==> src/rtl/calc_pkg.sv <==
// Shared opcodes and sequencer state for the parameterised calculator.
// Imported by the ALU and the top-level register/sequencer block.
package calc_pkg;

  localparam logic [3:0] OP_ADD = 4'b0000;
  localparam logic [3:0] OP_SUB = 4'b0001;
  localparam logic [3:0] OP_AND = 4'b0010;
  localparam logic [3:0] OP_OR  = 4'b0011;
  localparam logic [3:0] OP_NOT = 4'b0100;
  localparam logic [3:0] OP_XOR = 4'b0101;
  localparam logic [3:0] OP_NOR = 4'b0110;
  localparam logic [3:0] OP_SHL = 4'b0111;
  localparam logic [3:0] OP_SHR = 4'b1000;
  localparam logic [3:0] OP_ASR = 4'b1001;
  localparam logic [3:0] OP_ROL = 4'b1010;
  localparam logic [3:0] OP_ROR = 4'b1011;
  localparam logic [3:0] OP_EQ  = 4'b1100;
  localparam logic [3:0] OP_MUL = 4'b1101;

  typedef enum logic {
    ST_IDLE = 1'b0,
    ST_MUL  = 1'b1
  } state_t;

endpackage

==> src/rtl/calc_alu.sv <==
// Combinational single-cycle datapath: arithmetic, logic, shift, compare.
// Opcodes 1110/1111 and MUL fall to the default and yield zero.
module calc_alu
  import calc_pkg::*;
#(
  parameter int DATA_W = 8
) (
  input  logic [3:0]        op_i,
  input  logic [DATA_W-1:0] x_i,
  input  logic [DATA_W-1:0] y_i,
  output logic [DATA_W-1:0] r_o,
  output logic              c_o
);

  localparam int S = $clog2(DATA_W);

  logic [DATA_W:0] sum;
  logic [DATA_W:0] dif;
  logic [S-1:0]    sh;
  logic            eq;

  assign sum = {1'b0, x_i} + {1'b0, y_i};
  assign dif = {x_i[DATA_W-1], x_i} - {y_i[DATA_W-1], y_i};
  assign sh  = x_i[S-1:0];
  assign eq  = (x_i == y_i);

  always_comb begin
    r_o = '0;
    c_o = 1'b0;
    case (op_i)
      OP_ADD: {c_o, r_o} = sum;
      OP_SUB: {c_o, r_o} = dif;
      OP_AND: r_o = x_i & y_i;
      OP_OR:  r_o = x_i | y_i;
      OP_NOT: r_o = ~x_i;
      OP_XOR: r_o = x_i ^ y_i;
      OP_NOR: r_o = ~(x_i | y_i);
      OP_SHL: r_o = y_i << sh;
      OP_SHR: r_o = y_i >> sh;
      OP_ASR: r_o = {x_i[DATA_W-1], x_i[DATA_W-1:1]};
      OP_ROL: r_o = {x_i[DATA_W-2:0], x_i[DATA_W-1]};
      OP_ROR: r_o = {x_i[0], x_i[DATA_W-1:1]};
      OP_EQ:  r_o = {{(DATA_W-1){1'b0}}, eq};
      default: begin
        r_o = '0;
        c_o = 1'b0;
      end
    endcase
  end

endmodule

==> src/rtl/param_calculator.sv <==
// Register-file calculator: single-cycle ALU ops plus a
// shift-add multiplier sequencer that stalls intake while running.
module param_calculator
  import calc_pkg::*;
#(
  parameter  int DATA_W = 8,
  parameter  int NREG   = 8,
  localparam int AW     = $clog2(NREG)
) (
  input  logic              Clk,
  input  logic              Rst_n,
  input  logic              In_valid,
  output logic              In_ready,
  input  logic [3:0]        Ctrl,
  input  logic              Sel,
  input  logic [AW-1:0]     RX,
  input  logic [AW-1:0]     RY,
  input  logic [AW-1:0]     RW,
  input  logic              WEN,
  input  logic [DATA_W-1:0] DataIn,
  output logic              Out_valid,
  output logic [DATA_W-1:0] Out_data,
  output logic              Carry,
  output logic              Zero,
  output logic [DATA_W-1:0] busY
);

  localparam int CW = $clog2(DATA_W);

  state_t state_q, state_d;

  logic [DATA_W-1:0]   regs_q [NREG];
  logic [2*DATA_W-1:0] prod_q;
  logic [DATA_W-1:0]   mcand_q;
  logic [CW-1:0]       cnt_q;
  logic [AW-1:0]       rw_q;
  logic                wen_q;
  logic                out_valid_q;
  logic [DATA_W-1:0]   out_data_q;
  logic                carry_q;
  logic                zero_q;

  logic                accept;
  logic                is_mul;
  logic                is_nop;
  logic [DATA_W-1:0]   x_op;
  logic [DATA_W-1:0]   y_op;
  logic [DATA_W-1:0]   alu_r;
  logic                alu_c;
  logic [DATA_W:0]     mul_add;
  logic [2*DATA_W-1:0] prod_nx;
  logic                mul_last;
  logic                done_single;
  logic                done;
  logic [DATA_W-1:0]   res;
  logic                res_c;
  logic                wr_en;
  logic [AW-1:0]       wr_addr;

  assign accept = In_valid & In_ready;
  assign is_mul = (Ctrl == OP_MUL);
  assign is_nop = (Ctrl[3:1] == 3'b111);
  assign x_op   = Sel ? regs_q[RX] : DataIn;
  assign y_op   = regs_q[RY];
  assign busY   = regs_q[RY];

  calc_alu #(
    .DATA_W (DATA_W)
  ) u_alu (
    .op_i (Ctrl),
    .x_i  (x_op),
    .y_i  (y_op),
    .r_o  (alu_r),
    .c_o  (alu_c)
  );

  // Multiplier sits in the low half of prod_q and is shifted out LSB first.
  assign mul_add = {1'b0, prod_q[2*DATA_W-1:DATA_W]}
                 + (prod_q[0] ? {1'b0, mcand_q} : '0);
  assign prod_nx = {mul_add, prod_q[DATA_W-1:1]};
  assign mul_last = (state_q == ST_MUL) &&
                    (cnt_q == CW'(DATA_W - 1));

  assign done_single = accept & ~is_mul;
  assign done        = done_single | mul_last;
  assign res   = mul_last ? prod_nx[DATA_W-1:0] : alu_r;
  assign res_c = mul_last ? |prod_nx[2*DATA_W-1:DATA_W] : alu_c;

  assign wr_addr = mul_last ? rw_q : RW;
  assign wr_en   = ((done_single & WEN & ~is_nop) |
                    (mul_last & wen_q)) &&
                   (wr_addr != '0);

  always_ff @(posedge Clk) begin
    if (!Rst_n) begin
      state_q <= ST_IDLE;
    end else begin
      state_q <= state_d;
    end
  end

  always_comb begin
    state_d = state_q;
    unique case (state_q)
      ST_IDLE: if (accept && is_mul) state_d = ST_MUL;
      ST_MUL:  if (mul_last)         state_d = ST_IDLE;
      default: state_d = ST_IDLE;
    endcase
  end

  always_comb begin
    In_ready = (state_q == ST_IDLE);
  end

  always_ff @(posedge Clk) begin
    if (!Rst_n) begin
      for (int i = 0; i < NREG; i++) regs_q[i] <= '0;
    end else if (wr_en) begin
      regs_q[wr_addr] <= res;
    end
  end

  always_ff @(posedge Clk) begin
    if (!Rst_n) begin
      prod_q  <= '0;
      mcand_q <= '0;
      cnt_q   <= '0;
      rw_q    <= '0;
      wen_q   <= 1'b0;
    end else if (accept && is_mul) begin
      prod_q  <= {{DATA_W{1'b0}}, x_op};
      mcand_q <= y_op;
      cnt_q   <= '0;
      rw_q    <= RW;
      wen_q   <= WEN;
    end else if (state_q == ST_MUL) begin
      prod_q  <= prod_nx;
      cnt_q   <= cnt_q + 1'b1;
    end
  end

  always_ff @(posedge Clk) begin
    if (!Rst_n) begin
      out_valid_q <= 1'b0;
      out_data_q  <= '0;
      carry_q     <= 1'b0;
      zero_q      <= 1'b0;
    end else begin
      out_valid_q <= done;
      if (done) begin
        out_data_q <= res;
        carry_q    <= res_c;
        zero_q     <= (res == '0);
      end
    end
  end

  assign Out_valid = out_valid_q;
  assign Out_data  = out_data_q;
  assign Carry     = carry_q;
  assign Zero      = zero_q;

endmodule

==> config.mk <==
export PLATFORM = ihp-sg13g2
export DESIGN_NAME = param_calculator
export DESIGN_NICKNAME = d
export VERILOG_FILES = /design/src/rtl/calc_pkg.sv /design/src/rtl/calc_alu.sv /design/src/rtl/param_calculator.sv
export SDC_FILE = /design/constraint.sdc
export NUM_CORES = 1
export LEC_CHECK = 0
export BUFFER_PORTS_ARGS = -buffer_cell sg13g2_buf_4
export CORE_ASPECT_RATIO = 1.4
export CORE_MARGIN = 35
export CORE_UTILIZATION = 25
export CTS_BUF_LIST = sg13g2_buf_8
export CTS_CLUSTER_SIZE = 6
export DETAILED_ROUTE_END_ITERATION = 10
export GPL_TIMING_DRIVEN = 0
export HOLD_SLACK_MARGIN = 0.08
export PLACE_DENSITY_LB_ADDON = 0.2
export SETUP_SLACK_MARGIN = 0.02
export SKIP_CTS_REPAIR_TIMING = 1
export SLEW_MARGIN = 20
export SYNTH_ARGS = -nofsm -noshare
export SYNTH_HDL_FRONTEND = slang
export SYNTH_SLANG_ARGS = --single-unit
==> constraint.sdc <==
create_clock -name Clk -period 5.55 [get_ports Clk]
set_input_delay 0.8325 -clock Clk [delete_from_list [all_inputs] [get_ports Clk]]
set_output_delay 0.8325 -clock Clk [all_outputs]
set_load 0.005 [all_outputs]
Word-level counts from Yosys, hierarchy flattened:

Memory sizes are Yosys's and may differ from the RTL's.
Index checks and enable logic that the tools add are counted.

* output and inout port bits: 20
* memories: 1
* register bits after elaboration: 43
* RAM bits: 64
* logic and storage cells: 79
* bits of input ports: 26

Memories
* regs_q: depth 8, bits a word 8, read ports 2, clocked after Yosys merged registers in 0, write ports 8, RTL line param_calculator.sv:32 `logic [DATA_W-1:0] regs_q [NREG];`

* bitwise operators: 16
* shift operators: 2
* reduce and logical (&&, ||, !) cells: 10
* add/sub/neg operators: 4
* mux-type cells: 19
* equality and inequality tests: 16

Operators by type and width (count)
* case mux 8 bit (13 select lines): 1
* 2-to-1 mux 8 bit: 6
* == test 4 bit, second input constant: 6
* adder 8 x 8 -> 9 bit: 2
* == test 4 x 3 -> 1 bit, second input constant: 4
* inverter 8 bit: 2
* OR reduction 8 bit: 2
* subtractor 8 x 8 -> 9 bit: 1
* AND 8 bit: 1
* == test 4 x 2 -> 1 bit, second input constant: 2
* == test 8 bit: 1
* zero test 8 bit: 1
* 2-to-1 mux 1 bit: 8
* OR 8 bit: 1
* left shift 8 x 3 -> 8 bit: 1
* right shift 8 x 3 -> 8 bit: 1
* XOR 8 bit: 1
* == test 3 bit, second input constant: 2
* 2-to-1 mux 3 bit: 2
* AND 1 bit: 5
* == test 4 x 1 -> 1 bit, second input constant: 1
* zero test 4 bit: 1
* inverter 1 bit: 4
* case mux 1 bit (2 select lines): 2
* other kinds (6): 9

Longest topological paths before layout:

Gate-level depths: netlist of run 1.

* word-level depth: 12
* depth in mapped cells: 18
* depth with buffers taken out: 12

Hierarchy:

Synthesis of run 1 repeated with hierarchy kept, for this count alone.

* cell total of the unflattened synthesis: 1008
* area total of the unflattened synthesis: 14432.7 µm²

Modules (own cells, without submodules)
* param_calculator: times used 1, cells an instance 661, area each 10958.5 µm², sequential area each 4849.9 µm²
* calc_alu: times used 1, cells an instance 347, area each 3474.2 µm², sequential area each 0.0 µm²

Worst setup path before layout of run 1:

Ideal clock, no wire load.

* path kind: in2reg
* start: input RX[0]
* end: register zero_q, in the netlist Zero
* data arrival time: 2.699 ns
* stages: 17
* required time: 5.423 ns
* setup slack: 2.724 ns
* path through: buf_16 nor2b_2 buf_8 a221oi_1 or2_1 buf_2 nor2_2 buf_4 mux2_1 nand2_1 a21oi_1 or4_1 nor4_1 a22oi_1 buf_2 or4_1 o21ai_1

* cells in the longest elaborated chain, start to end: 7
* elaborated cells on any way between the ends: 15

Ends and longest elaborated chain
* start, declared: RTL line param_calculator.sv:16 `input logic [AW-1:0] RX,`
* memory (8 x 8 bit) (*)
* 2-to-1 mux 8 bit (*): RTL line param_calculator.sv:63 `assign x_op = Sel ? regs_q[RX] : DataIn;`
* branches (longest 2 deep; another with subtractor 8 x 8 -> 9 bit)
* case mux 8 bit (13 select lines) (*): RTL line calc_alu.sv:30 `case (op_i)`
* 2-to-1 mux 8 bit (*): RTL line param_calculator.sv:86 `assign res = mul_last ? prod_nx[DATA_W-1:0] : alu_r;`
* zero test 8 bit (*): RTL line param_calculator.sv:153 `zero_q <= (res == '0);`
* end signal, assigned: RTL line param_calculator.sv:153
* end, declared: RTL line param_calculator.sv:41 `logic zero_q;`

Mark *: on every way between the ends.
A chain may end at the register's enable or synchronous reset.

Worst setup path after layout of run 1:

* start: input RY[0]
* end: register zero_q, in the netlist Zero

* cells in the longest elaborated chain, start to end: 6
* elaborated cells on any way between the ends: 13

Ends and longest elaborated chain
* start, declared: RTL line param_calculator.sv:17 `input logic [AW-1:0] RY,`
* memory (8 x 8 bit) (*)
* branches (longest 2 deep; another with subtractor 8 x 8 -> 9 bit)
* case mux 8 bit (13 select lines) (*): RTL line calc_alu.sv:30
* 2-to-1 mux 8 bit (*): RTL line param_calculator.sv:86
* zero test 8 bit (*): RTL line param_calculator.sv:153

Marked as above.

==> summary.md, run 1 <==
| Metric | Value |
|---|---|
| Status | `finished with violations` |
| Failing checks | `max-fanout violations` |
| CTS buffer count | `17` |
| Vias per cell | `6.468` |
| RSZ-0062 raised after global routing | `false` |
| Area grow syn2layout | `15.03%` |
| Clk_skew | `7.138 ps` |
| First-pass DRT Iterations | `5` |
| DIE WIDTH | `275.4 microns` |
| Sw Share | `23.20%` |
| Most common cell after layout, fill and taps aside | `buf_1` |
| Mapped Cells | `1038` |
| Critical path startpoint category | `input port` |
| Logic pwr share | `17.4%` |
| Routed WL per cell | `36.21 microns` |
| Reg clk slew, reported paths | `30 ps` |
| Total negative slack | `0 ps` |
| Antenna violations before repair | `0` |
| 1st-iter DRT viols | `595` |
| Most frequent cells in the layout | `buf_1 (128), nand2_1 (121), dfrbpq_1 (99), tiehi (99), mux2_1 (94)` |
| Max_slew headroom | `75.61%` |
| Predominant post-synthesis flop cell | `dfrbpq_1` |
| Metal2 Wirelength | `23.57 mm` |
| Final WL | `46.13 mm` |
| Clock latency at the later pin of the worst-skew pair | `240 ps` |
| Uppermost layer routed | `Metal5` |
| Period utilization | `71.20%` |
| Core Rows | `75` |
| Max-fanout violation count | `1` |
| VDD IR max | `2.092 mV` |
| Setup CP Type | `input port to flop` |
| CTS sink count | `99` |
| Worst Tran Pin Value | `611.6 ps` |
| Clock root cell | `buf_8` |
| Hold Crit Class | `flop to flop` |
| Metal3 WL post-DR | `18.77 mm` |
| Dpl hpwl | `38.09 mm` |
| Final core utilization | `29.25%` |
| CTS tree | `built` |
| Clock Path Buffers | `2` |
| Area of the die | `0.09851 sq mm` |
| Lkg Pwr | `2619 nW` |
| Core area | `0.05811 sq mm` |
| Drc violations | `0` |
| Largest net degree at the start of global routing | `17` |
| Final nets | `1289` |
| Arrival @ worst endpoint | `4060 ps` |
| Final GP Congestion | `0.5076` |
| Required time worst endpoint | `5660 ps` |
| Antenna cells | `0` |
| Clock period minus worst slack | `3952 ps` |
| Final Max Tran Viols | `0` |
| First-pass GRT wire length | `66.23 mm` |
| WL Metal4 | `3.761 mm` |
| Number of global-route vias before repair | `8271` |
| Final Hold Vio Count | `0` |
| Chip Height | `357.6 microns` |
| CP endpoint kind | `flop` |
| Unique cell type count in the Yosys netlist | `40` |
| Sw power | `402.5 uW` |
| Int Power | `1.330 mW` |
| Avg Cell Area, Syn | `14.23 sq um` |
| Final Setup Violations | `0` |
| Well tap count | `0` |
| Max Cap Viol | `0` |
| Yosys top cell area share | `32.83%` |
| CP max FO | `8` |
| Fmax achieved | `0.2530 GHz` |
| Port Buffers | `35` |
| PwrDens | `102.1 mW/mm^2` |
| Share of layout cells above drive strength 1 | `8.634%` |
| Clock share of power | `25.9%` |
| Initial Util | `25.42%` |
| Htree depth | `4` |
| Largest area contributor in the netlist | `dfrbpq_1` |
| Vias | `8240` |
| Top post-synthesis cells by area | `dfrbpq_1 (33%), mux2_1 (12%), nand2_1 (5.9%), o21ai_1 (5.7%), and2_1 (4.9%)` |
| Total power | `1.735 mW` |
| Global route overflow | `0` |
| Mapped Area | `0.01477 sq mm` |
| IO Pins | `46` |
| Antenna Nets Post-Route | `0` |
| Total routing usage reported by global routing | `6.131%` |
| Sequential share of the synthesized area | `32.83%` |
| Post-synthesis register bit count | `99` |
| Reg power frac | `56.7%` |
| Synth Warn # | `1` |
-- cells by family after synthesis --
logic type	share of synthesized area, %
buffers and inverters	8.082
other	0.04913
multiplexers	14.64
AND/OR/NAND/NOR	26.13
AO/OA/AOI/OAI	15.42
XOR/XNOR	2.850
flip-flops	32.83
-- critical path: stages --
cell      delay [ps]
buf_4             80
buf_8             70
buf_4            100
buf_1            250
mux4_1           310
nand2b_1          90
o21ai_1           70
buf_4            140
buf_1            240
inv_1            280
mux2_1           190
nand2_1           50
a21oi_1          120
or4_1            210
nor4_1           250
a22oi_1          100
buf_2            110
buf_1            210
or4_1            250
o21ai_1           80
-- power by group through the flow --
stage	Combinational [mW]	Sequential (mW)	Clock, mW
6_report	0.303	0.983	0.449
3_5_place_dp	0.303	0.994	0
4_1_cts	0.304	0.983	0.460
3_3_place_gp	0.284	0.994	0
2_1_floorplan	0.189	0.992	0
5_1_grt	0.331	0.983	0.484
-- through the flow --
step / cells / hold slack [ps] / setup WS [ps] / cell area, sq um
floorplan: 1136 / 273.9 / 2724 / 15480
global placement: 1171 / 285.7 / 2073 / 15990
detailed placement: 1244 / 294.3 / 1367 / 16520
CTS: 1274 / 305.2 / 1630 / 16990
global route: 1274 / 316.8 / 1407 / 16990
finish: 1274 / 299.7 / 1598 / 16990
-- routing by layer --
layer / GRT usage [%] / vias up
Metal5: 0.02087 / -
Metal4: 0.8400 / 4
Metal3: 8.883 / 331
Metal2: 15.54 / 3852
Metal1: - / 4053
-- area by class of cell --
| cell class | count | area (sq um) |
|---|---|---|
| Buffer | 101 | 1002 |
| Clock buffer | 17 | 401.0 |
| Clock inverter | 13 | 70.76 |
| Fill cell | 4046 | 41110 |
| Inverter | 35 | 192.3 |
| Multi-Input combinational cell | 802 | 8722 |
| Sequential cell | 99 | 4850 |
| Tie cell | 99 | 718.5 |
| Timing Repair Buffer | 108 | 1038 |
-- path summary, 6_finish.rpt --
path	from	to	slack, ps	cells past startpoint
worst min-delay path	Zero$_SDFFE_PN0P_	Zero$_SDFFE_PN0P_	300	2
worst min register to register	Zero$_SDFFE_PN0P_	Zero$_SDFFE_PN0P_	300	2
worst max register to register	regs_q[4][0]$_SDFFCE_PN0P_	Zero$_SDFFE_PN0P_	2510	17
worst max-delay path	RY[0]	Zero$_SDFFE_PN0P_	1600	20
-- state kept, by name, summed over array words and instances, names as in the netlist --
register and cells:
Out_data 8, cnt_q 3, Out_valid 1, prod_q 16
mcand_q 8, state_q 1, rw_q 3, wen_q 1
regs_q 56, Carry 1, Zero 1
-- cells in the mapped netlist, types with 3 or more instances --
| cell type | number |
|---|---|
| or4_1 | 6 |
| nand2b_1 | 20 |
| nor4_1 | 6 |
| xor2_1 | 7 |
| xnor2_1 | 22 |
| nor2_1 | 81 |
| dfrbpq_1 | 99 |
| and3_1 | 3 |
| buf_8 | 5 |
| nand3b_1 | 5 |
| or2_1 | 15 |
| a22oi_1 | 35 |
| nor2b_1 | 19 |
| inv_1 | 34 |
| a221oi_1 | 25 |
| nor3_1 | 25 |
| buf_2 | 26 |
| mux2_1 | 94 |
| nand2_1 | 121 |
| buf_4 | 14 |
| a21oi_1 | 49 |
| o21ai_1 | 93 |
| and4_1 | 6 |
| or3_1 | 6 |
| buf_1 | 55 |
| nand3_1 | 35 |
| mux4_1 | 12 |
| a21o_1 | 16 |
| and2_1 | 79 |
| nand4_1 | 11 |
Power figures use the tool's default switching activity.
==> run 2: changes to the inputs <==
--- a/config.mk
+++ b/config.mk
@@ -5,6 +5,7 @@
 export SDC_FILE = /design/constraint.sdc
 export NUM_CORES = 1
 export LEC_CHECK = 0
+export ABC_AREA = 1
 export BUFFER_PORTS_ARGS = -buffer_cell sg13g2_buf_4
 export CORE_ASPECT_RATIO = 1.4
 export CORE_MARGIN = 35
==> constraint.sdc (replaced) <==
create_clock -name Clk -period 3.9 [get_ports Clk]
set_input_delay 0.585 -clock Clk [delete_from_list [all_inputs] [get_ports Clk]]
set_output_delay 0.585 -clock Clk [all_outputs]
set_load 0.005 [all_outputs]
==> run 2 against run 1 <==
  * The flow still finishes with violations (max-fanout violations)
  * Worst hold slack got worse by 13 ps
  * Synthesized cell count up 0.96%
  * Total power grew 39%
  * Via count is 7.2% lower
  * Die area shrank 10%
  * First-iteration DRC count shrank 11%
  * Area after synthesis shrank 13%
==> summary.md, run 2 <==
| Metric | Value |
|---|---|
| Yosys top cell area share | `37.68% (+4.8 points)` |
| Reg area | `0.004850 sq mm (unchanged)` |
| Xor and xnor area share after synthesis | `1.353% (-1.5 points)` |
| Unique cell type count in the Yosys netlist | `31 (-23%)` |
| Final setup margin | `272.2 ps (-1326 ps)` |
| Dpl hpwl | `31.60 mm (-17%)` |
| Drc violations | `0 (unchanged)` |
| Clock latency at the later pin of the worst-skew pair | `240 ps (about the same)` |
| CP bufs+invs | `10 (+1)` |
| Pre-CTS setup slack | `-185.2 ps (-1552 ps)` |
| Final Setup Violations | `0 (unchanged)` |
| Largest register by flop count | `regs_q` |
| Htree depth | `4 (unchanged)` |
| Predominant post-synthesis flop cell | `dfrbpq_1` |
| Post-synthesis compound-gate area fraction | `20.48% (+5.1 points)` |
| Max-fanout violation count | `1 (unchanged)` |
| Share of layout cells above drive strength 1 | `10.41% (+1.8 points)` |
| Biggest regs | `regs_q: 56 flops, prod_q: 16 flops` |
| CP endpoint kind | `flop` |
| Setup CP Type | `input port to flop` |
| CTS tree | `built` |
| Period utilization | `93.02%` |
| Number of global-route vias before repair | `7306 (-12%)` |
| Largest area contributor in the netlist | `dfrbpq_1` |
| Post-synthesis register bit count | `99 (unchanged)` |
| Most frequent cells in the layout | `nand2_1 (236), o21ai_1 (161), inv_1 (119), dfrbpq_1 (99), tiehi (99)` |
| PwrDens | `161.1 mW/mm^2 (+58%)` |
| 1st-iter DRT viols | `527 (-11%)` |
| Max Cap Viol | `0 (unchanged)` |
| Multiplexer area fraction after synthesis | `0% (-15 points)` |
| Synth Warn # | `1 (unchanged)` |
| Most common cell after layout, fill and taps aside | `nand2_1` |
| Critical path startpoint category | `input port` |
| Simple-gate area share of the yosys netlist | `30.69% (+4.6 points)` |
| Sequential share of the synthesized area | `37.68% (+4.8 points)` |
| Clk_skew | `10.69 ps (+3.549 ps)` |
| Vias per cell | `6.080 (-6.0%)` |
| Well tap count | `0 (unchanged)` |
| Max_slew headroom | `78.92% (+3.3 points)` |
| Fmax achieved | `0.2756 GHz` |
| Clock root cell | `buf_8` |
| FILL cells | `3573 (-12%)` |
| Area after DPL | `0.01448 sq mm (-12%)` |
| Clock period minus worst slack | `3628 ps` |
| Clock Path Buffers | `2 (unchanged)` |
| Largest net degree at the start of global routing | `17 (unchanged)` |
| DIE WIDTH | `261.8 microns (-5.0%)` |
| Port Buffers | `41 (+17%)` |
| Final GP Congestion | `0.4740 (-6.6%)` |
| Antenna cells | `0 (unchanged)` |
| CP max FO | `8 (unchanged)` |
| Antenna violations before repair | `0 (unchanged)` |
| Core Rows | `70 (-6.7%)` |
| CTS buffer count | `17 (unchanged)` |
| Area of the multi-input gates | `0.006771 sq mm (-22%)` |
| Slowest stage delay, CP | `210 ps (-100 ps)` |
| Final Max Tran Viols | `0 (unchanged)` |
| Final nets | `1273 (-1.2%)` |
| Arrival @ worst endpoint | `3750 ps (-310 ps)` |
| Mapped Cells | `1048 (+0.96%)` |
| Minimum hold slack | `287.2 ps (-12.54 ps)` |
| Core area | `0.05068 sq mm (-13%)` |
| Top post-synthesis cells by area | `dfrbpq_1 (38%), nand2_1 (13%), o21ai_1 (11%), a21oi_1 (6.9%), nand3_1 (5.2%)` |
| Mapped Area | `0.01287 sq mm (-13%)` |
| Area grow syn2layout | `16.24%` |
| Final Hold Vio Count | `0 (unchanged)` |
| Max reg flops | `56 (unchanged)` |
| Lkg Pwr | `2265 nW (-14%)` |
| Failing checks | `max-fanout violations` |
| IO Pins | `46 (unchanged)` |
| Required time worst endpoint | `4020 ps (-1640 ps)` |
| Initial Util | `25.40% (about the same)` |
| VDD IR max | `3.498 mV (+67%)` |
| Final WL | `38.28 mm (-17%)` |
| Reg clk slew, reported paths | `30 ps (about the same)` |
| Antenna Nets Post-Route | `0 (unchanged)` |
| Top Family by Delay on Critical Path | `buffers and inverters` |
| Routed WL per cell | `30.43 microns (-16%)` |
| Commonest cells in the netlist | `nand2_1 (238), o21ai_1 (161), inv_1 (107)` |
| CTS sink count | `99 (unchanged)` |
| Avg Cell Area, Syn | `12.28 sq um (-14%)` |
| Main combinational cell family by area after synthesis | `simple AND/OR/NAND/NOR gates` |
| Hold Crit Class | `flop to flop` |
| Critical Path Slowest Stage Cell | `buf_1` |
| First-pass DRT Iterations | `4 (-1)` |
| RSZ-0062 raised after global routing | `false` |
| Vias | `7649 (-7.2%)` |
| Top-count cell post-synth | `nand2_1` |
| Worst Tran Pin Value | `528.6 ps (-83.04 ps)` |
| Final core utilization | `29.53% (+0.28 points)` |
| Area of the die | `0.08861 sq mm (-10%)` |
| Global route overflow | `0 (unchanged)` |
| Design Area, Final | `0.01496 sq mm (-12%)` |
| Status | `finished with violations` |
| Total routing usage reported by global routing | `5.609% (-0.52 points)` |
| First-pass GRT wire length | `55.27 mm (-17%)` |
| Chip Height | `338.5 microns (-5.3%)` |
-- run 2: power by group --
part / switching [mW] / total (mW) / internal [mW]
clock network: 0.276 / 0.607 / 0.328
registers: 0.00841 / 1.41 / 1.40
logic: 0.266 / 0.398 / 0.131
-- run 2: per-layer routing --
layer / up-vias / GRT usage [%] / wire (microns)
Metal5: - / 0 / 13
Metal2: 3502 / 15.54 / 21540
Metal3: 310 / 7.248 / 13750
Metal4: 4 / 0.5103 / 2977
Metal1: 3833 / - / -
-- run 2: tightest hold or removal path: cells and delay by family (launching register included) --
kind            cells  cell delay, ps
simple gates        1              40
flops               1             180
compound gates      1              40
-- run 2: final cells by class --
type	count	area share [%]
Tie cell	99	4.802
Clock buffer	17	2.680
Timing Repair Buffer	82	5.978
Clock inverter	13	0.4729
Multi-Input combinational cell	784	45.25
Inverter	115	4.341
Sequential cell	99	32.41
Buffer	49	4.062
-- run 2: final timing paths --
check / start / end / cells after the start / slack, ps
hold / removal: regs_q[3][7]$_SDFFCE_PN0P_ / regs_q[3][7]$_SDFFCE_PN0P_ / 2 / 290
setup reg to reg: regs_q[3][0]$_SDFFCE_PN0P_ / Zero$_SDFFE_PN0P_ / 25 / 1180
setup / recovery: RY[2] / Zero$_SDFFE_PN0P_ / 26 / 270
hold reg to reg: regs_q[3][7]$_SDFFCE_PN0P_ / regs_q[3][7]$_SDFFCE_PN0P_ / 2 / 290
-- run 2: stage by stage --
step | TNS (ps) | power, mW | std cells
global placement | 0 | 1.801 | 1187
detailed placement | -848.0 | 1.819 | 1228
finish | 0 | 2.411 | 1258
CTS | 0 | 2.434 | 1258
global route | 0 | 2.516 | 1258
floorplan | 0 | 1.656 | 1146
-- run 2: logic make-up after synthesis --
| kind of cell | Yosys count |
|---|---|
| AO/OA/AOI/OAI | 283 |
| XOR/XNOR | 12 |
| buffers and inverters | 164 |
| flip-flops | 99 |
| other | 1 |
| AND/OR/NAND/NOR | 489 |
==> run 3: changes to the inputs <==
--- a/config.mk
+++ b/config.mk
@@ -9,7 +9,7 @@
 export BUFFER_PORTS_ARGS = -buffer_cell sg13g2_buf_4
 export CORE_ASPECT_RATIO = 1.4
 export CORE_MARGIN = 35
-export CORE_UTILIZATION = 25
+export CORE_UTILIZATION = 40
 export CTS_BUF_LIST = sg13g2_buf_8
 export CTS_CLUSTER_SIZE = 6
 export DETAILED_ROUTE_END_ITERATION = 10
==> run 3 against run 2 <==
  * The flow still finishes with violations (max-fanout violations)
  * Worst hold slack barely moved
  * Critical path depth did not move
  * Total power fell by 1.1%
  * Sequential share of layout area barely moved
  * Routed wire length fell by 12%
  * Combinational power fell by 4%
  * Clock skew fell by 3.9 ps
  * Sequential cell count did not move
  * Final cell count did not move
  * Sequential power barely moved
  * Global-route usage rose by 1.6 points
  * Critical endpoint unchanged
  * Largest power group unchanged
==> summary.md, run 3 (same netlist as run 2, synthesis figures left out) <==
| Metric | Value |
|---|---|
| Hold path cells | `2 (unchanged)` |
| IO Pins | `46 (unchanged)` |
| Vias | `7650 (+0.013%)` |
| Slowest stage delay, CP | `240 ps (+30 ps)` |
| Largest register by flop count | `regs_q` |
| CTS buffer count | `17 (unchanged)` |
| Total negative slack | `0 ps (unchanged)` |
| Max_slew headroom | `76.22% (-2.7 points)` |
| Worst r2r src | `regs_q[3][2]$_SDFFCE_PN0P_` |
| Sw Share | `22.10% (-0.76 points)` |
| Biggest regs | `regs_q: 56 flops, prod_q: 16 flops` |
| Max Cap Viol | `0 (unchanged)` |
| CTS tree | `built` |
| Top Family by Delay on Critical Path | `buffers and inverters` |
| First-pass DRT Iterations | `5 (+1)` |
| RSZ-0062 raised after global routing | `false` |
| Area of the die | `0.06255 sq mm (-29%)` |
| Chip Height | `282.3 microns (-17%)` |
| Number of global-route vias before repair | `7236 (-0.96%)` |
| Int Power | `1.856 mW (about the same)` |
| Core Rows | `55 (-21%)` |
| Dpl hpwl | `27.54 mm (-13%)` |
| Failing checks | `max-fanout violations` |
| Total routing usage reported by global routing | `7.195% (+1.6 points)` |
| Clock period minus worst slack | `3637 ps (+8.877 ps)` |
| First-pass GRT wire length | `51.08 mm (-7.6%)` |
| Final Max Tran Viols | `0 (unchanged)` |
| Global route overflow | `0 (unchanged)` |
| Share of layout cells above drive strength 1 | `10.02% (-0.40 points)` |
| Area grow syn2layout | `16.12% (about the same)` |
| VDD IR max | `5.731 mV (+64%)` |
| Htree depth | `4 (unchanged)` |
| Pre-CTS setup slack | `75.70 ps (+260.9 ps)` |
| Hold Crit Start | `regs_q[1][2]$_SDFFCE_PN0P_` |
| Critical Path Slowest Stage Cell | `buf_1` |
| Clock root cell | `buf_8` |
| CTS sink count | `99 (unchanged)` |
| Sw power | `527.0 uW (-4.4%)` |
| Final nets | `1273 (unchanged)` |
| Final WL | `33.51 mm (-12%)` |
| Logic pwr share | `16.1% (-0.4 points)` |
| Clock Path Buffers | `2 (unchanged)` |
| CP endpoint kind | `flop` |
| Initial Util | `40.95% (+16 points)` |
| Area after DPL | `0.01448 sq mm (unchanged)` |
| DIE WIDTH | `221.6 microns (-15%)` |
| Fmax achieved | `0.2750 GHz (-0.24%)` |
| Most common cell after layout, fill and taps aside | `nand2_1` |
| Most frequent cells in the layout | `nand2_1 (238), o21ai_1 (161), inv_1 (120), dfrbpq_1 (99), tiehi (99)` |
| Final setup margin | `263.3 ps (-8.877 ps)` |
| PwrDens | `159.5 mW/mm^2 (-1.0%)` |
| Core area | `0.03143 sq mm (-38%)` |
| Port Buffers | `41 (unchanged)` |
| 1st-iter DRT viols | `701 (+33%)` |
| Worst Tran Pin Value | `596.2 ps (+67.63 ps)` |
| Antenna cells | `0 (unchanged)` |
| CP max FO | `8 (unchanged)` |
| Antenna Nets Post-Route | `0 (unchanged)` |
| Hold Crit Class | `flop to flop` |
| Clk_skew | `6.763 ps (-3.923 ps)` |
| Final Setup Violations | `0 (unchanged)` |
| Max reg flops | `56 (unchanged)` |
| Hold Path End | `regs_q[1][2]$_SDFFCE_PN0P_` |
| FF-to-FF path depth | `22 (-12%)` |
| Clock latency at the later pin of the worst-skew pair | `240 ps (about the same)` |
| Worst r2r dst | `Zero$_SDFFE_PN0P_` |
| Required time worst endpoint | `4020 ps (about the same)` |
| Largest net degree at the start of global routing | `17 (unchanged)` |
| Reg power frac | `59.0% (+0.7 points)` |
| Antenna violations before repair | `0 (unchanged)` |
| Final non-filler cell total | `1258 (unchanged)` |
| Critical path startpoint category | `input port` |
| Lkg Pwr | `1067 nW (-53%)` |
| Clock share of power | `24.9% (-0.3 points)` |
| Well tap count | `0 (unchanged)` |
| Vias per cell | `6.081 (about the same)` |
| Reg2Reg Setup Slack | `1300 ps (+120 ps)` |
| Drc violations | `0 (unchanged)` |
| Reg clk slew, reported paths | `30 ps (about the same)` |
| Final Hold Vio Count | `0 (unchanged)` |
| Design Area, Final | `0.01495 sq mm (about the same)` |
| Status | `finished with violations` |
| Max-fanout violation count | `1 (unchanged)` |
| Routed WL per cell | `26.64 microns (-12%)` |
| Placed cells | `1228 (unchanged)` |
| Arrival @ worst endpoint | `3750 ps (about the same)` |
| CP startpoint | `RY[2]` |
| Setup CP Type | `input port to flop` |
| CP bufs+invs | `10 (unchanged)` |
| Total power | `2.384 mW (-1.1%)` |
| Final GP Congestion | `0.4768 (+0.59%)` |
| Period utilization | `93.25% (+0.23 points)` |
-- run 3: cell count changes in the layout (fill, tap and decap cells not counted) --
| cell | before | now |
|---|---|---|
| buf_1 | 60 | 61 |
| nand2_1 | 236 | 238 |
| nor2b_1 | 16 | 17 |
| inv_2 | 7 | 6 |
| nand2_2 | 24 | 22 |
| nor2b_2 | 2 | 1 |
| buf_2 | 18 | 17 |
| inv_1 | 119 | 120 |
-- run 3: how the worst max path moves through the flow --
stage                             end  slack [ps]  cells after the start
floorplan           Zero$_SDFFE_PN0P_        1590                     21
global placement    Zero$_SDFFE_PN0P_         780                     25
detailed placement  Zero$_SDFFE_PN0P_          80                     26
CTS                 Zero$_SDFFE_PN0P_         310                     22
global route        Zero$_SDFFE_PN0P_          40                     22
finish              Zero$_SDFFE_PN0P_         260                     26
-- run 3: power groups by stage --
stage | clock (mW) | combinational [mW] | sequential [mW]
after floorplan | 0 | 0.237 | 1.42
after global placement | 0 | 0.363 | 1.42
after detailed placement | 0 | 0.380 | 1.42
after CTS | 0.607 | 0.382 | 1.41
after global routing | 0.641 | 0.426 | 1.41
final | 0.594 | 0.384 | 1.41
-- run 3: final cells by class --
type / count / area, sq um
Fill cell: 2051 / 16490
Multi-Input combinational cell: 784 / 6760
Sequential cell: 99 / 4850
Timing Repair Buffer: 82 / 892.7
Tie cell: 99 / 718.5
Inverter: 115 / 647.7
Buffer: 49 / 607.8
Clock buffer: 17 / 401.0
Clock inverter: 13 / 70.76
-- run 3: worst reg2reg max path, stage by stage (launching register included) --
cell and delay, ps:
dfrbpq_1 180, inv_1 50, a21oi_1 70, o21ai_1 60, nand2_1 90, a21oi_2 190, xor2_1 320, nand3_1 240
nand2_1 90, nand2_2 90, nand2_2 40, nand2_2 70, nand3_1 50, nand3_1 90, o21ai_1 80, buf_8 120
buf_1 240, nand2_1 100, nor2_1 70, nand2_1 70, a21oi_2 90, nand2_2 70, a21oi_2 50
-- run 3: through the flow --
step / hold slack, ps / util, %
5_1_grt: 309.2 / 47.56
3_3_place_gp: 278.8 / 45.11
4_1_cts: 293.0 / 47.56
3_5_place_dp: 281.8 / 46.05
2_1_floorplan: 267.5 / -
6_report: 287.4 / 47.56
-- run 3: layer usage --
layer   global-route usage, %  wire, microns  vias up
Metal1                      -              -     3833
Metal2                  20.25          18930     3465
Metal3                  9.265          11850      346
Metal4                 0.3615           2698        6
Metal5                      0             33        -
